==> config.mk <==
export PLATFORM = ihp-sg13g2
export DESIGN_NAME = clk_div_cfg_ctrl
export DESIGN_NICKNAME = d
export VERILOG_FILES = /design/src/rtl/clk_div_ctrl_pkg.sv /design/src/rtl/clk_div_period_tracker.sv /design/src/rtl/clk_div_cfg_ctrl.sv
export SDC_FILE = /design/constraint.sdc
export NUM_CORES = 1
export LEC_CHECK = 0
export BUFFER_PORTS_ARGS = -buffer_cell sg13g2_buf_4
export CORE_ASPECT_RATIO = 0.7
export CORE_MARGIN = 20
export CORE_UTILIZATION = 59
export DETAILED_ROUTE_END_ITERATION = 10
export GPL_TIMING_DRIVEN = 0
export PLACE_DENSITY = 0.9
export REMOVE_ABC_BUFFERS = 1
export SLEW_MARGIN = 20
export SYNTH_ARGS = -nofsm -noshare
export SYNTH_HDL_FRONTEND = slang
export SYNTH_SLANG_ARGS = --single-unit
==> constraint.sdc <==
create_clock -name clk -period 3.9 [get_ports clk]
set_input_delay 1.17 -clock clk [delete_from_list [all_inputs] [get_ports clk]]
set_output_delay 1.17 -clock clk [all_outputs]
set_load 0.05 [all_outputs]
==> src/rtl/clk_div_ctrl_pkg.sv <==
// Shared types and constants for the clock-divider configuration sequencer.
package clk_div_ctrl_pkg;

    // Sequencer states: IDLE holds the divider in reset, RUN lets it count,
    // DRAIN waits for the current period to finish, LOAD applies a new ratio.
    typedef enum logic [1:0] {
        IDLE  = 2'd0,
        RUN   = 2'd1,
        DRAIN = 2'd2,
        LOAD  = 2'd3
    } ctrl_state_e;

    // Smallest divide ratio the divider can produce without a degenerate clock.
    localparam int MIN_DIV = 2;

    // Width of the optional reconfiguration statistics counter.
    localparam int STATS_WIDTH = 16;

    // True for the states in which the divider is held in reset.
    function automatic logic state_is_quiet(input ctrl_state_e s);
        return (s == IDLE) || (s == LOAD);
    endfunction

endpackage

==> src/rtl/clk_div_period_tracker.sv <==
// Shadow period counter mirroring the divider's positive-edge counter.
// 'clear' is the divider reset value that will be registered at the coming
// edge, so the shadow count reads 0 in every cycle the divider is held in
// reset, and restarts from 0 in the first running cycle.
module clk_div_period_tracker
    import clk_div_ctrl_pkg::*;
#(
    parameter int WIDTH = 32
) (
    input  logic             clk,
    input  logic             reset,
    input  logic             clear,
    input  logic [WIDTH-1:0] div_num,
    output logic             period_tick
);

    logic [WIDTH-1:0] cnt_reg;
    logic             active_reg;
    logic             at_last;

    // Last count value of a period for the ratio currently driven.
    assign at_last = (cnt_reg == (div_num - WIDTH'(1)));

    // Only a running divider can end a period.
    assign period_tick = active_reg && at_last;

    // Count through the period while running; hold at zero otherwise.
    always_ff @(posedge clk or posedge reset) begin
        if (reset) begin
            cnt_reg    <= '0;
            active_reg <= 1'b0;
        end else begin
            active_reg <= !clear;
            if (clear || !active_reg || at_last) begin
                cnt_reg <= '0;
            end else begin
                cnt_reg <= cnt_reg + WIDTH'(1);
            end
        end
    end

endmodule

==> src/rtl/clk_div_cfg_ctrl.sv <==
// Configuration sequencer for the shared N-way clock divider.
// Accepts ratio updates over valid/ready, rejects ratios below MIN_DIV, and
// applies accepted ratios only on a period boundary by pulsing div_reset for
// HOLD_CYCLES cycles while loading the new div_num.
// Optional build macro CLK_DIV_CTRL_STATS_EN adds the reconfig_count output,
// counting LOAD entries that actually change div_num (saturating).
module clk_div_cfg_ctrl
    import clk_div_ctrl_pkg::*;
#(
    parameter int WIDTH       = 32,
    parameter int DEFAULT_DIV = 50000000,
    parameter int HOLD_CYCLES = 2
) (
    input  logic             clk,
    input  logic             reset,
    input  logic             enable,
    input  logic             cfg_valid,
    input  logic [WIDTH-1:0] cfg_div,
    output logic             cfg_ready,
    output logic             cfg_err,
    output logic [WIDTH-1:0] div_num,
    output logic             div_reset,
    output logic             period_tick,
    output logic             busy
`ifdef CLK_DIV_CTRL_STATS_EN
    ,
    output logic [STATS_WIDTH-1:0] reconfig_count
`endif
);

    localparam int               HOLD_W      = (HOLD_CYCLES > 1) ? $clog2(HOLD_CYCLES) : 1;
    localparam logic [HOLD_W-1:0] HOLD_LAST  = HOLD_W'(HOLD_CYCLES - 1);
    localparam logic [WIDTH-1:0] DEFAULT_VAL = WIDTH'(DEFAULT_DIV);
    localparam logic [WIDTH-1:0] MIN_VAL     = WIDTH'(MIN_DIV);

    ctrl_state_e       state_reg;
    logic [WIDTH-1:0]  pending_reg;
    logic [HOLD_W-1:0] hold_cnt_reg;

    logic              xfer;
    logic              cfg_bad;
    logic              hold_done;
    logic              load_enter;
    logic [WIDTH-1:0]  load_val;
    logic              clear_next;

    assign xfer      = cfg_valid && cfg_ready;
    assign cfg_bad   = (cfg_div < MIN_VAL);
    assign hold_done = (hold_cnt_reg == HOLD_LAST);

    // Decide whether LOAD is entered at this edge, which ratio it applies, and
    // whether the divider will be held in reset after the edge.
    always_comb begin
        load_enter = 1'b0;
        load_val   = pending_reg;
        clear_next = 1'b1;
        case (state_reg)
            IDLE: begin
                if (xfer) begin
                    // A rejected ratio consumes the transfer and leaves IDLE as is.
                    load_enter = !cfg_bad;
                    load_val   = cfg_div;
                end else begin
                    // Restart with the ratio already in use.
                    load_enter = enable;
                    load_val   = div_num;
                end
            end
            RUN: begin
                clear_next = !enable;
            end
            DRAIN: begin
                // Dropping enable abandons the drain; otherwise wait for the boundary.
                load_enter = !enable || period_tick;
                clear_next = load_enter;
            end
            LOAD: begin
                clear_next = !(hold_done && enable);
            end
            default: begin
                clear_next = 1'b1;
            end
        endcase
    end

    // Sequencer FSM with registered handshake and divider-control outputs.
    always_ff @(posedge clk or posedge reset) begin
        if (reset) begin
            state_reg    <= IDLE;
            div_num      <= DEFAULT_VAL;
            div_reset    <= 1'b1;
            cfg_ready    <= 1'b0;
            cfg_err      <= 1'b0;
            busy         <= 1'b0;
            pending_reg  <= DEFAULT_VAL;
            hold_cnt_reg <= '0;
        end else begin
            cfg_err <= 1'b0;
            if (load_enter) begin
                state_reg    <= LOAD;
                pending_reg  <= load_val;
                div_num      <= load_val;
                hold_cnt_reg <= '0;
                div_reset    <= 1'b1;
                cfg_ready    <= 1'b0;
                busy         <= 1'b1;
            end else begin
                case (state_reg)
                    IDLE: begin
                        div_reset <= 1'b1;
                        busy      <= 1'b0;
                        cfg_ready <= 1'b1;
                        // Only a rejected ratio reaches here with a transfer.
                        if (xfer) begin
                            cfg_err <= 1'b1;
                        end
                    end
                    RUN: begin
                        if (!enable) begin
                            // Enable wins over a simultaneous cfg offer.
                            state_reg <= IDLE;
                            div_reset <= 1'b1;
                            cfg_ready <= 1'b1;
                        end else if (xfer) begin
                            if (cfg_bad) begin
                                cfg_err <= 1'b1;
                            end else begin
                                state_reg   <= DRAIN;
                                pending_reg <= cfg_div;
                                cfg_ready   <= 1'b0;
                                busy        <= 1'b1;
                            end
                        end
                    end
                    DRAIN: begin
                        // Leaves only through load_enter.
                        busy <= 1'b1;
                    end
                    LOAD: begin
                        if (hold_done) begin
                            state_reg <= enable ? RUN : IDLE;
                            div_reset <= !enable;
                            cfg_ready <= 1'b1;
                            busy      <= 1'b0;
                        end else begin
                            hold_cnt_reg <= hold_cnt_reg + HOLD_W'(1);
                        end
                    end
                    default: begin
                        state_reg <= IDLE;
                        div_reset <= 1'b1;
                    end
                endcase
            end
        end
    end

    clk_div_period_tracker #(
        .WIDTH(WIDTH)
    ) u_tracker (
        .clk        (clk),
        .reset      (reset),
        .clear      (clear_next),
        .div_num    (div_num),
        .period_tick(period_tick)
    );

`ifdef CLK_DIV_CTRL_STATS_EN
    // Count LOAD entries that change the ratio; saturate instead of wrapping.
    always_ff @(posedge clk or posedge reset) begin
        if (reset) begin
            reconfig_count <= '0;
        end else if (load_enter && (load_val != div_num) && (reconfig_count != '1)) begin
            reconfig_count <= reconfig_count + STATS_WIDTH'(1);
        end
    end
`endif

endmodule

; Yosys cells after proc, flatten, opt, wreduce, memory -nomap -nowiden
; Cells that the tools add are included.
[totals]
reg_bits = 104
input_bits = 36
output_inout_bits = 37
[classes]
addsub = 3
magnitude_cmp = 1
eq_ne = 12
mux = 43
reduce_logical = 23
[op_table]
columns = cell, n
row1 = $mux W32, 8
row2 = $add A32 B1 Y32 const B, 1
row3 = $eq A32 B32 Y1, 1
row4 = $lt A32 B2 Y1 const B, 1
row5 = $sub A32 B1 Y32 const B, 1
row6 = $mux W1, 23
row7 = $reduce_and A4 Y1, 4
row8 = $ne A3 B3 Y1 const B, 5
row9 = $mux W2, 5
row10 = $pmux W1 S3, 3
row11 = $ne A4 B4 Y1 const B, 2
row12 = $reduce_bool A2 Y1, 4
row13 = $logic_not A1 Y1, 5
row14 = $eq A2 B2 Y1 const B, 2
row15 = $pmux W1 S2, 2
row16 = $pmux W1 S4, 1
row17 = $pmux W2 S2, 1
row18 = $reduce_bool A4 Y1, 1
row19 = $logic_and A1 B1 Y1, 3
row20 = $logic_or A1 B1 Y1, 3
row21 = $reduce_and A3 Y1, 1
row22 = $reduce_bool A3 Y1, 1
row23 = $eq A2 B1 Y1 const B, 1
row24 = $logic_not A2 Y1, 1
row25 = 2 further kinds, 2

; Depth between registers and ports, before layout
; Gate-level depths: netlist of run 1.
[depth]
depth_word = 8
ltp_mapped = 14

; Hierarchy
; A second synthesis of run 1 with hierarchy kept.
[unflattened]
hier_cells = 753
hier_area_um2 = 12312.3
[by_module_without_submodules]
columns = mod, n_inst, cells_per_inst, area_per_inst_um2, seq_area_each_um2
row1 = clk_div_cfg_ctrl, 1, 416, 7212.1, 3478.2
row2 = clk_div_period_tracker, 1, 337, 5100.2, 1616.6

; Worst setup path before layout of run 1
; Ideal clock, no wire load.
[synth_timing]
path_kind = flip-flop to output port
start = reg div_num[8]
end = out period_tick
arrival_time_ns = 1.997
path_slack_ns = 0.733
path_stages_with_launch = 11
path_buffers = 2
path_cell_list = dfrbpq_1 > buf_8 > nor4_2 > and4_1 > buf_2 > nand3_1 > or3_1 > a22oi_1 > and4_1 > nand3_1 > nor3_1
[synth_between]
elab_chain_cells = 3
[synth_lines]
columns = element, line_no
row1 = start: declaration, clk_div_cfg_ctrl.sv:21  ; output logic [WIDTH-1:0] div_num,
row2 = start signal: assignment, clk_div_cfg_ctrl.sv:102  ; div_num <= load_val;
row3 = $sub A32 B1 Y32, clk_div_period_tracker.sv:22  ; assign at_last = (cnt_reg == (div_num - WIDTH'(1)));
row4 = $eq A32 B32 Y1, clk_div_period_tracker.sv:22
row5 = $logic_and A1 B1 Y1, clk_div_period_tracker.sv:25  ; assign period_tick = active_reg && at_last;
row6 = end: declaration, clk_div_cfg_ctrl.sv:23  ; output logic period_tick,
; No other way between the ends.

; Final worst setup path of run 1
[layout_timing]
start = reg div_num[0]
end = out period_tick
; Same word-level chain as after synthesis.

==> results of run 1 <==
power breakdown:
part	internal, W	total, W	switching [W]
sequential	0.00186	0.00207	0.000211
combinational	0.000528	0.00145	0.000921
clock	0.000620	0.000942	0.000321
cells in the mapped netlist (5+ instances only):
cell type / number
dfrbpq_1: 104
nor2_1: 92
inv_1: 79
o21ai_1: 48
a22oi_1: 43
nand2_1: 39
buf_1: 36
a221oi_1: 31
nand2b_1: 30
xnor2_1: 30
xor2_1: 29
nand4_1: 25
nand3_1: 23
a21o_1: 16
nor3_1: 16
nor4_1: 16
and4_1: 15
a21oi_1: 13
nor2b_1: 10
and2_1: 7
buf_8: 7
or2_1: 7
or3_1: 6
and3_1: 5
buf_2: 5
or4_1: 5
final cells by class:
cell class	instances	area, um2
fill	806	5600
multi-input combinational	515	5360
sequential	104	5090
timing repair buffer	136	1510
clock buffer	17	749
inverter	79	430
clock inverter	8	43.5
metal layers:
metal   GRT usage  up-vias  part of all wire
Metal4    0.00752       25             0.074
Metal3      0.180      369              0.44
Metal1          -     2907                 -
Metal5          0        -            0.0059
Metal2      0.279     2895              0.48
worst max path at each step:
stage	startpoint	end	slack, ns
final	div_num[0]	period_tick	0.44
after global routing	div_num[0]	period_tick	0.29
after CTS	div_num[0]	period_tick	0.45
after detailed placement	cfg_div[7]	pending_reg[26]	0.28
after global placement	cfg_div[26]	pending_reg[8]	-0.16
after floorplan	reset	busy	0.73
critical path: cells and delay by family, from the launching register on:
family	cells	cell delay, ns
AOI/OAI and AO/OA	1	0.22
DFF	1	0.25
buffers and inverters	1	0.18
and+or+nand+nor	7	1.34
stage by stage:
| stage | cell area (um2) | instances |
|---|---|---|
| 2_1_floorplan | 10900 | 698 |
| 6_report | 13200 | 859 |
| 3_3_place_gp | 11900 | 770 |
| 4_1_cts | 13200 | 859 |
| 3_5_place_dp | 12400 | 834 |
| 5_1_grt | 13200 | 859 |
cells by family (layout without fill, tap and decap cells):
kind of cell / after synthesis / after routing / share of synthesized area
AND/OR/NAND/NOR: 302 / 302 / 0.243
XOR/XNOR: 59 / 59 / 0.0752
AO/OA/AOI/OAI: 152 / 152 / 0.148
multiplexers: 2 / 2 / 0.00318
buffers and inverters: 130 / 240 / 0.0830
flip-flops: 104 / 104 / 0.447
==> impl_metrics.py, run 1 <==
metrics = {
    "worst_setup_path": {
        "cp-start-kind": "flop",
        "worst_path_most_repeated_cell": "nand4_1",
        "endpoint_kind": "output pin",
        "path_class": "flop to output pin",
        "r2r-start": "div_num[0]",
        "crit_path_max_fanout": 7,
        "reg2reg_to": "div_num[1]",
        "worstPathCellList": "nor4_2, nand4_1, o21ai_1, nand4_1, nor2_1, and4_1, nand3_1, nor3_1, buf_4",
        "worst_ep_arrival_time_ns": 2.29,
        "critPathRequiredTime_ns": 2.73,
        "slowest_delay_ns": 0.40,
        "rrSetupSlack_ns": 1.11,
        "critPathSlowestCell": "nand4_1",
        "ff2ff_path_depth": 11,
    },
    "power": {
        "peakVddDrop_v": 0.00681,
        "p_per_area_nw_per_um2": 338,
        "power_w": 0.00446,
        "leakage_nw": 450,
    },
    "grt": {
        "globalRouteTotalUtil": 0.113,
        "grt_overflow_total": 0,
        "antenna_found_initial": 0,
        "grt_start_max_net_pins": 17,
        "grt_pass1_wl_mm": 41.8,
        "grt_pass1_vias": 5953,
    },
    "placed_design": {
        "portBuffers": 72,
        "dpl_worst_slack_ns": 0.279,
        "routabilityCongestion": 0.517,
        "place_hpwl_mm": 21.2,
    },
    "run_status": {
        "violations": "max-fanout violations",
        "status": "finished with violations",
    },
    "sta": {
        "period_share": 0.888,
        "rsz0062_at_grt": "false",
        "max-slew-margin-rel": 0.819,
        "drv_slew": 0,
        "skew_ns": 0.00613,
        "fmax_ghz": 0.289,
        "hold_viol_final": 0,
        "whs_ns": 0.303,
        "drv_fanout": 1,
        "worstMarginPinSlew_ns": 0.453,
        "min_period_ns": 3.46,
        "setup-tns-final_ns": 0,
        "setup_viol": 0,
        "fin_ws_ns": 0.437,
    },
    "detailed_routing": {
        "first_pass_iters": 7,
        "vias": 6196,
        "antenna_left": 0,
        "metal3_wirelength_mm": 11.9,
        "drcViolationCount": 0,
        "wl_per_cell_um": 31.4,
        "wl_metal2_mm": 13.0,
        "routed_via_density": 7.21,
        "dr_wl_metal4_mm": 2.01,
        "drt_wl_total_mm": 27.0,
        "drt_iter0_drc": 681,
    },
    "clock_tree": {
        "cts_buffers": 17,
        "cts_buffer_depth": 2,
        "cts_resized": 0,
        "cts_tree": "built",
        "cts_max_level": 4,
        "insertion_delay_ns": 0.30,
        "clock-root-buffer": "buf_8",
        "clk_pin_slew_ns": 0.03,
        "cts_setup_buffers": 0,
        "cts_hold_buf": 0,
        "clock-sinks": 104,
    },
    "floorplan": {
        "num_io_pins": 73,
        "fp.dieArea_um2": 32200,
        "die_w_um": 206,
        "dieHeight_um": 156,
        "taps": 0,
        "core_um2": 18800,
        "rows": 30,
        "initial_core_util": 0.607,
    },
    "cells_and_area": {
        "drive_gt1_frac": 0.108,
        "antennaDiodeCount": 0,
        "layout_commonest_cell": "dfrbpq_1",
        "final_nets": 889,
        "layout_common_cells": "104 x dfrbpq_1, 92 x nor2_1, 87 x inv_1, 72 x buf_4, 64 x buf_1",
        "syn_to_final_growth_pct": 15.7,
        "postLayoutCoreUtil": 0.702,
    },
    "min_path": {
        "min_path_cells": 2,
        "holdCritPathClass": "flop to flop",
        "hp-start": "pending_reg[6]",
        "worstHoldEndpoint": "pending_reg[6]",
    },
    "synth": {
        "synth_cell_types": 31,
        "syn_area_um2": 11400,
        "seq_area_frac_synth": 0.447,
        "synth_cells": 749,
        "netlist.area_leader.share": 0.447,
        "synth_flop_cell": "dfrbpq_1",
        "synth_top_area_cell": "dfrbpq_1",
        "yosysWarningCount": 1,
        "avgSynthCellArea_um2": 15.2,
        "synthTopCellsByArea": "dfrbpq_1 45%, nor2_1 5.9%, a22oi_1 4.1%, a221oi_1 3.9%, xnor2_1 3.8%",
        "synth_seq_cells": 104,
    },
    "run": {
        "drv_cap": 0,
    },
}
Power figures use the tool's default switching activity.
==> inputs of run 2 (changes only) <==
ABC_AREA = 1   (was default)
CORE_UTILIZATION = 60   (was 59)
PLACE_DENSITY = 0.91   (was 0.9)
==> run 2 against run 1 <==
Effect of this change:
- the flow finishes with violations (max-fanout violations, negative setup slack)
- sequential share of layout area is 3.8 points lower
- global-route usage is 0.12 points higher
- critical path depth is 15 higher
- cell count is 23% higher
- via count is 12% higher
- first-iteration DRC count is 4.7% lower
- die area is 0.75% lower
- critical path type unchanged
- critical endpoint unchanged
==> impl_metrics.py, run 2 <==
metrics = {
    "sta": {
        "max-slew-margin-rel": 0.858,
        "hold_viol_final": 0,
        "fin_ws_ns": -0.573,
        "setup_viol": 30,
        "fmax_ghz": 0.224,
        "rsz0062_at_grt": "true",
        "drv_fanout": 1,
        "period_share": 1.15,
        "whs_ns": 0.290,
        "skew_ns": 0.00599,
        "worstMarginPinSlew_ns": 0.355,
        "drv_slew": 0,
        "min_period_ns": 4.47,
    },
    "detailed_routing": {
        "drt_wl_total_mm": 30.4,
        "drt_iter0_drc": 649,
        "vias": 6921,
        "antenna_left": 0,
        "routed_via_density": 6.55,
        "wl_per_cell_um": 28.7,
        "drcViolationCount": 0,
        "first_pass_iters": 5,
    },
    "run_status": {
        "violations": "max-fanout violations, negative setup slack",
        "status": "finished with violations",
    },
    "worst_setup_path": {
        "r2r-start": "div_num[0]",
        "endpoint_kind": "output pin",
        "reg2reg_to": "pending_reg[5]",
        "path_class": "flop to output pin",
        "critPathCapture": "period_tick",
        "ff2ff_path_depth": 36,
        "critPathLaunch": "div_num[0]",
        "rrSetupSlack_ns": -0.07,
        "worst_ep_arrival_time_ns": 3.30,
        "critPathRequiredTime_ns": 2.73,
        "cp-start-kind": "flop",
        "crit_path_max_fanout": 4,
    },
    "synth": {
        "synthTopCellsByArea": "dfrbpq_1 44%, nand2_1 12%, a21oi_1 6.7%, nor2_1 6.4%, inv_1 4.8%",
        "avgSynthCellArea_um2": 13.3,
        "syn_area_um2": 11500,
        "synth_common_cells": "188 x nand2_1, 104 x dfrbpq_1, 102 x inv_1",
        "synth_cell_types": 26,
        "yosysMostFrequentCell": "nand2_1",
        "synth_flop_cell": "dfrbpq_1",
        "synth_cells": 861,
        "netlist.area_leader.share": 0.444,
        "synth_seq_cells": 104,
        "seq_area_frac_synth": 0.444,
        "yosysWarningCount": 1,
        "synth_top_area_cell": "dfrbpq_1",
    },
    "floorplan": {
        "dieHeight_um": 156,
        "taps": 0,
        "rows": 29,
        "core_um2": 18100,
        "fp.dieArea_um2": 32000,
        "die_w_um": 205,
        "initial_core_util": 0.634,
        "num_io_pins": 73,
    },
    "grt": {
        "antenna_found_initial": 0,
        "globalRouteTotalUtil": 0.115,
        "metal3_usage": 0.185,
        "grtUsagemetal4": 0.00313,
        "use_metal2": 0.282,
        "grt_overflow_total": 0,
        "grt_pass1_vias": 6387,
        "grt-busiest-layer": "Metal2",
        "grt_pass1_wl_mm": 42.1,
        "grt_start_max_net_pins": 17,
    },
    "clock_tree": {
        "cts_tree": "built",
        "clock-root-buffer": "buf_8",
        "cts_max_level": 4,
        "cts_buffer_depth": 2,
        "cts_hold_buf": 0,
        "cts_buffers": 17,
        "clk_pin_slew_ns": 0.03,
        "insertion_delay_ns": 0.30,
        "clock-sinks": 104,
    },
    "run": {
        "drv_cap": 0,
    },
    "cells_and_area": {
        "layout_commonest_cell": "nand2_1",
        "syn_to_final_growth_pct": 27.7,
        "drive_gt1_frac": 0.218,
        "antennaDiodeCount": 0,
        "final_nets": 1086,
        "layout_common_cells": "170 x nand2_1, 107 x inv_1, 99 x dfrbpq_1, 94 x buf_1, 82 x a21oi_1",
    },
    "power": {
        "peakVddDrop_v": 0.0227,
        "p_per_area_nw_per_um2": 373,
        "leakage_nw": 348,
    },
    "placed_design": {
        "place_hpwl_mm": 20.3,
        "portBuffers": 72,
        "routabilityCongestion": 0.536,
        "dpl_worst_slack_ns": -1.08,
    },
    "min_path": {
        "holdCritPathClass": "flop to flop",
        "min_path_cells": 1,
    },
}
==> run 2: cell count changes after synthesis, sizes merged, moves of 25 or more <==
cell	change
nand2	+152
a221oi	-31
xor2	-25
nor3	+25
a21oi	+71
inv	+25
nor2	+40
==> run 2: kinds of logic (layout without fill, tap and decap cells) <==
| group | count (synthesis) | after routing | synth area share |
|---|---|---|---|
| xor gates and xnor gates | 20 | 20 | 0.0253 |
| AOI/OAI and AO/OA | 157 | 157 | 0.134 |
| buffers and inverters | 141 | 336 | 0.0832 |
| and+or+nand+nor | 438 | 438 | 0.312 |
| muxes | 1 | 1 | 0.00158 |
| DFF | 104 | 104 | 0.444 |
==> run 2: how the worst min path moves through the flow <==
stage / from / end
2_1_floorplan: u_tracker.cnt_reg[0] / u_tracker.cnt_reg[0]
6_report: u_tracker.cnt_reg[0] / u_tracker.cnt_reg[0]
3_3_place_gp: u_tracker.cnt_reg[0] / u_tracker.cnt_reg[0]
3_5_place_dp: hold_cnt_reg / hold_cnt_reg
5_1_grt: u_tracker.cnt_reg[0] / u_tracker.cnt_reg[0]
4_1_cts: hold_cnt_reg / hold_cnt_reg
==> run 2: power breakdown <==
part	internal, W	switching, W
combinational	0.000975	0.00137
clock	0.000621	0.000332
sequential	0.00196	0.000220
==> run 2: worst max-delay path: stages, from the launching register on <==
cell and delay, ns:
dfrbpq_2 0.18, nor2_2 0.07, nand4_1 0.11, buf_2 0.11, nor3_2 0.13, nand4_1 0.16
buf_2 0.13, nor3_2 0.09, nand4_1 0.16, nor3_2 0.14, buf_1 0.10, nand3_1 0.14
nor2_1 0.12, nand3_1 0.17, nand2_1 0.12, nand3_1 0.10, nand2_1 0.06, nand3_1 0.12
nor3_2 0.13, nand3_1 0.14, nor3_2 0.12, nand4_1 0.15, buf_2 0.12, inv_2 0.04
buf_8 0.08
==> run 2: area by class of cell <==
type | instances | area (um2)
clock inverter | 8 | 43.5
sequential | 104 | 5100
timing repair buffer | 207 | 2540
inverter | 104 | 593
clock buffer | 17 | 749
multi-input combinational | 616 | 5630
fill | 656 | 3440
==> run 2: routing by layer <==
layer,vias to the layer above,wire (um)
Metal1,3262,-
Metal2,3179,14300
Metal3,465,13000
Metal4,15,3010
Metal5,-,71
==> run 2: what timing repair did <==
| item | CTS | global route |
|---|---|---|
| pin swaps | 17 | 41 |
| setup buffers | 32 | 33 |
| setup endpoints to repair | 101 | 101 |
| resized for setup | 28 | 99 |
| endpoints found under the hold margin | 0 | 0 |
==> run 2: metrics by stage <==
stage | utilization | instance area, um2 | setup TNS [ns] | cells | total power, W
after global placement | 0.671 | 12200 | -157.55 | 896 | 0.00383
final | 0.810 | 14700 | -1.65 | 1056 | 0.00547
after detailed placement | 0.703 | 12700 | -55.68 | 974 | 0.00399
after CTS | 0.765 | 13800 | -0.469 | 1029 | 0.00502
after global routing | 0.810 | 14700 | -21.87 | 1056 | 0.00568
after floorplan | - | 11100 | -13.22 | 824 | 0.00334
==> inputs of run 3 (changes only) <==
ABC_CLOCK_PERIOD_IN_PS = 3900   (was default)
SYNTH_HIERARCHICAL = 1   (was default)
TNS_END_PERCENT = 50   (was default)
==> run 3 against run 2 <==
Effect of this change:
- the run still ends with max-fanout violations, negative setup slack unresolved
- synthesized cell count grew 2.4%
- highest routed layer unchanged
- sequential share of layout area is the same
- sequential cell count is the same
- wire length grew 4.5%
- final area is the same
- power shrank 1.4%
- clock-buffer cell count is the same
- critical endpoint unchanged
- via count grew 3.2%
- setup slack gained 0.12 ns
- combinational power shrank 3%
- largest power group unchanged
- critical path type unchanged
==> impl_metrics.py, run 3 <==
metrics = {
    "placed_design": {
        "routabilityCongestion": 0.545,
        "portBuffers": 72,
        "placed_cell_area_um2": 13100,
        "place_hpwl_mm": 20.2,
        "placed_cells": 994,
    },
    "clock_tree": {
        "cts_buffers": 17,
        "cts_hold_buf": 0,
        "cts_tree": "built",
        "clock-root-buffer": "buf_8",
        "cts_max_level": 4,
        "cts_buffer_depth": 2,
        "clock-sinks": 104,
        "clk_pin_slew_ns": 0.03,
        "insertion_delay_ns": 0.30,
    },
    "grt": {
        "antenna_found_initial": 0,
        "grt_start_max_net_pins": 17,
        "use_metal2": 0.294,
        "grt_overflow_total": 0,
        "metal3_usage": 0.183,
        "grt_pass1_wl_mm": 46.0,
        "globalRouteTotalUtil": 0.120,
        "grtUsagemetal4": 0.0169,
        "grt_pass1_vias": 6565,
        "grt-busiest-layer": "Metal2",
    },
    "sta": {
        "hold_viol_final": 0,
        "fin_ws_ns": -0.454,
        "period_share": 1.12,
        "setup_viol": 1,
        "worstMarginPinSlew_ns": 0.288,
        "max-slew-margin-rel": 0.885,
        "drv_fanout": 1,
        "skew_ns": 0.00604,
        "min_period_ns": 4.35,
        "fmax_ghz": 0.230,
        "drv_slew": 0,
        "rsz0062_at_grt": "true",
    },
    "cells_and_area": {
        "layout_commonest_cell": "inv_1",
        "fill_cells": 736,
        "final_area_um2": 14700,
        "final_nets": 1093,
        "antennaDiodeCount": 0,
        "syn_to_final_growth_pct": 21.4,
        "multiInputGateArea_um2": 5800,
        "regArea_um2": 5100,
        "drive_gt1_frac": 0.240,
        "postLayoutCoreUtil": 0.765,
        "fin_cells": 1063,
        "layout_common_cells": "139 x inv_1, 137 x nand2_1, 102 x o21ai_1, 99 x dfrbpq_1, 90 x buf_1",
    },
    "synth": {
        "synth_top_area_cell": "dfrbpq_1",
        "yosysMostFrequentCell": "nand2_1",
        "synth_cells": 882,
        "synth_flop_cell": "dfrbpq_1",
        "synth_cell_types": 27,
        "avgSynthCellArea_um2": 13.7,
        "synth_seq_cells": 104,
        "netlist.area_leader.share": 0.422,
        "synthTopCellsByArea": "dfrbpq_1 42%, nand2_1 9.4%, o21ai_1 7.7%, inv_1 6.0%, a21oi_1 5.7%",
        "syn_area_um2": 12100,
        "seq_area_frac_synth": 0.422,
        "synth_common_cells": "157 x nand2_1, 133 x inv_1, 104 x dfrbpq_1",
        "yosysWarningCount": 4,
    },
    "run_status": {
        "violations": "max-fanout violations, negative setup slack",
        "status": "finished with violations",
    },
    "floorplan": {
        "taps": 0,
        "initial_core_util": 0.630,
        "num_io_pins": 73,
        "die_w_um": 210,
        "rows": 30,
        "fp.dieArea_um2": 33200,
        "core_um2": 19200,
        "dieHeight_um": 159,
    },
    "detailed_routing": {
        "drt_wl_total_mm": 31.7,
        "wl_per_cell_um": 29.9,
        "first_pass_iters": 5,
        "antenna_left": 0,
        "routed_via_density": 6.72,
        "vias": 7144,
        "drt_iter0_drc": 727,
        "drcViolationCount": 0,
    },
    "worst_setup_path": {
        "crit_path_max_fanout": 3,
        "r2r-start": "div_num[1]",
        "worst_ep_arrival_time_ns": 3.18,
        "cp-start-kind": "flop",
        "ff2ff_path_depth": 33,
        "critPathRequiredTime_ns": 2.73,
        "path_class": "flop to output pin",
        "endpoint_kind": "output pin",
        "reg2reg_to": "pending_reg[0]",
        "rrSetupSlack_ns": 0.08,
    },
    "power": {
        "leakage_nw": 410,
        "p_per_area_nw_per_um2": 368,
        "peakVddDrop_v": 0.00450,
    },
    "run": {
        "drv_cap": 0,
    },
    "min_path": {
        "min_path_cells": 2,
        "holdCritPathClass": "flop to flop",
        "hp-start": "div_reset",
        "worstHoldEndpoint": "div_reset",
    },
}
## run 3: changes by cell type in the layout (fill, tap and decap cells not counted), moves of 13 or more
cell	before	now
o21ai_1	29	102
nor2_1	77	25
nand2_1	170	137
inv_1	107	139
xnor2_1	16	45
a21o_1	18	0
nand2_2	21	36
nand3_1	44	29
a22oi_1	25	12
## run 3: cell families after synthesis
logic type | count (synthesis) | share of synthesized area
XOR/XNOR | 53 | 0.0637
buffers and inverters | 177 | 0.113
AND/OR/NAND/NOR | 357 | 0.256
AO/OA/AOI/OAI | 191 | 0.146
flip-flops | 104 | 0.422
## run 3: cell type report
cell class              instances  area share
clock buffers                  17      0.0511
clock inverters                 8     0.00297
inverters                     138      0.0521
multi-input cells             601       0.396
flip-flops and latches        104       0.348
repair buffers                195       0.150
## run 3: worst max-delay path: stages (launching register included)
cell and delay [ns]:
dfrbpq_2 0.19, nor2_2 0.07, nand4_1 0.18, nor3_2 0.12, nand4_1 0.18, nor3_2 0.15, nand4_1 0.17, nor3_2 0.14
buf_1 0.10, buf_1 0.06, nand3_1 0.11, nor2_2 0.11, nand3_1 0.17, nand2_1 0.07, nand2_1 0.05, nand2_1 0.04
nand3_1 0.13, nor3_2 0.14, nand3_1 0.12, nor3_2 0.08, nand3_1 0.10, nor2_2 0.09, buf_2 0.11, and2_2 0.13
buf_8 0.09
## run 3: per-layer routing
| layer | up-vias | wire length (um) |
|---|---|---|
| Metal5 | - | 50 |
| Metal4 | 10 | 4110 |
| Metal3 | 653 | 13500 |
| Metal2 | 3221 | 14100 |
| Metal1 | 3260 | - |
## run 3: how the worst max path moves through the flow
stage	from	endpoint
floorplan	div_num[1]	pending_reg[10]
global placement	div_num[1]	pending_reg[9]
detailed placement	div_num[1]	pending_reg[28]
CTS	div_num[0]	period_tick
global route	div_num[1]	period_tick
finish	div_num[1]	period_tick
## run 3: power breakdown
group | internal (W) | switching [W]
combinational | 0.000807 | 0.00147
clock | 0.000621 | 0.000339
sequential | 0.00196 | 0.000196
## run 3: metrics by stage
| step | hold slack, ns | setup TNS [ns] | setup slack [ns] | power (W) |
|---|---|---|---|---|
| finish | 0.295 | -0.454 | -0.454 | 0.00540 |
| floorplan | 0.265 | -41.42 | -0.623 | 0.00338 |
| global route | 0.313 | -6.33 | -0.649 | 0.00562 |
| detailed placement | 0.280 | -80.69 | -1.18 | 0.00408 |
| global placement | 0.280 | -117.49 | -1.53 | 0.00388 |
| CTS | 0.297 | -4.46 | -0.429 | 0.00514 |
## run 3: repair_timing
| item | 4_1_cts | 5_1_grt |
|---|---|---|
| setup buffers | 56 | 15 |
| pin swaps | 22 | 33 |
| endpoints found under the setup margin | 105 | 104 |
| resized for setup | 43 | 70 |
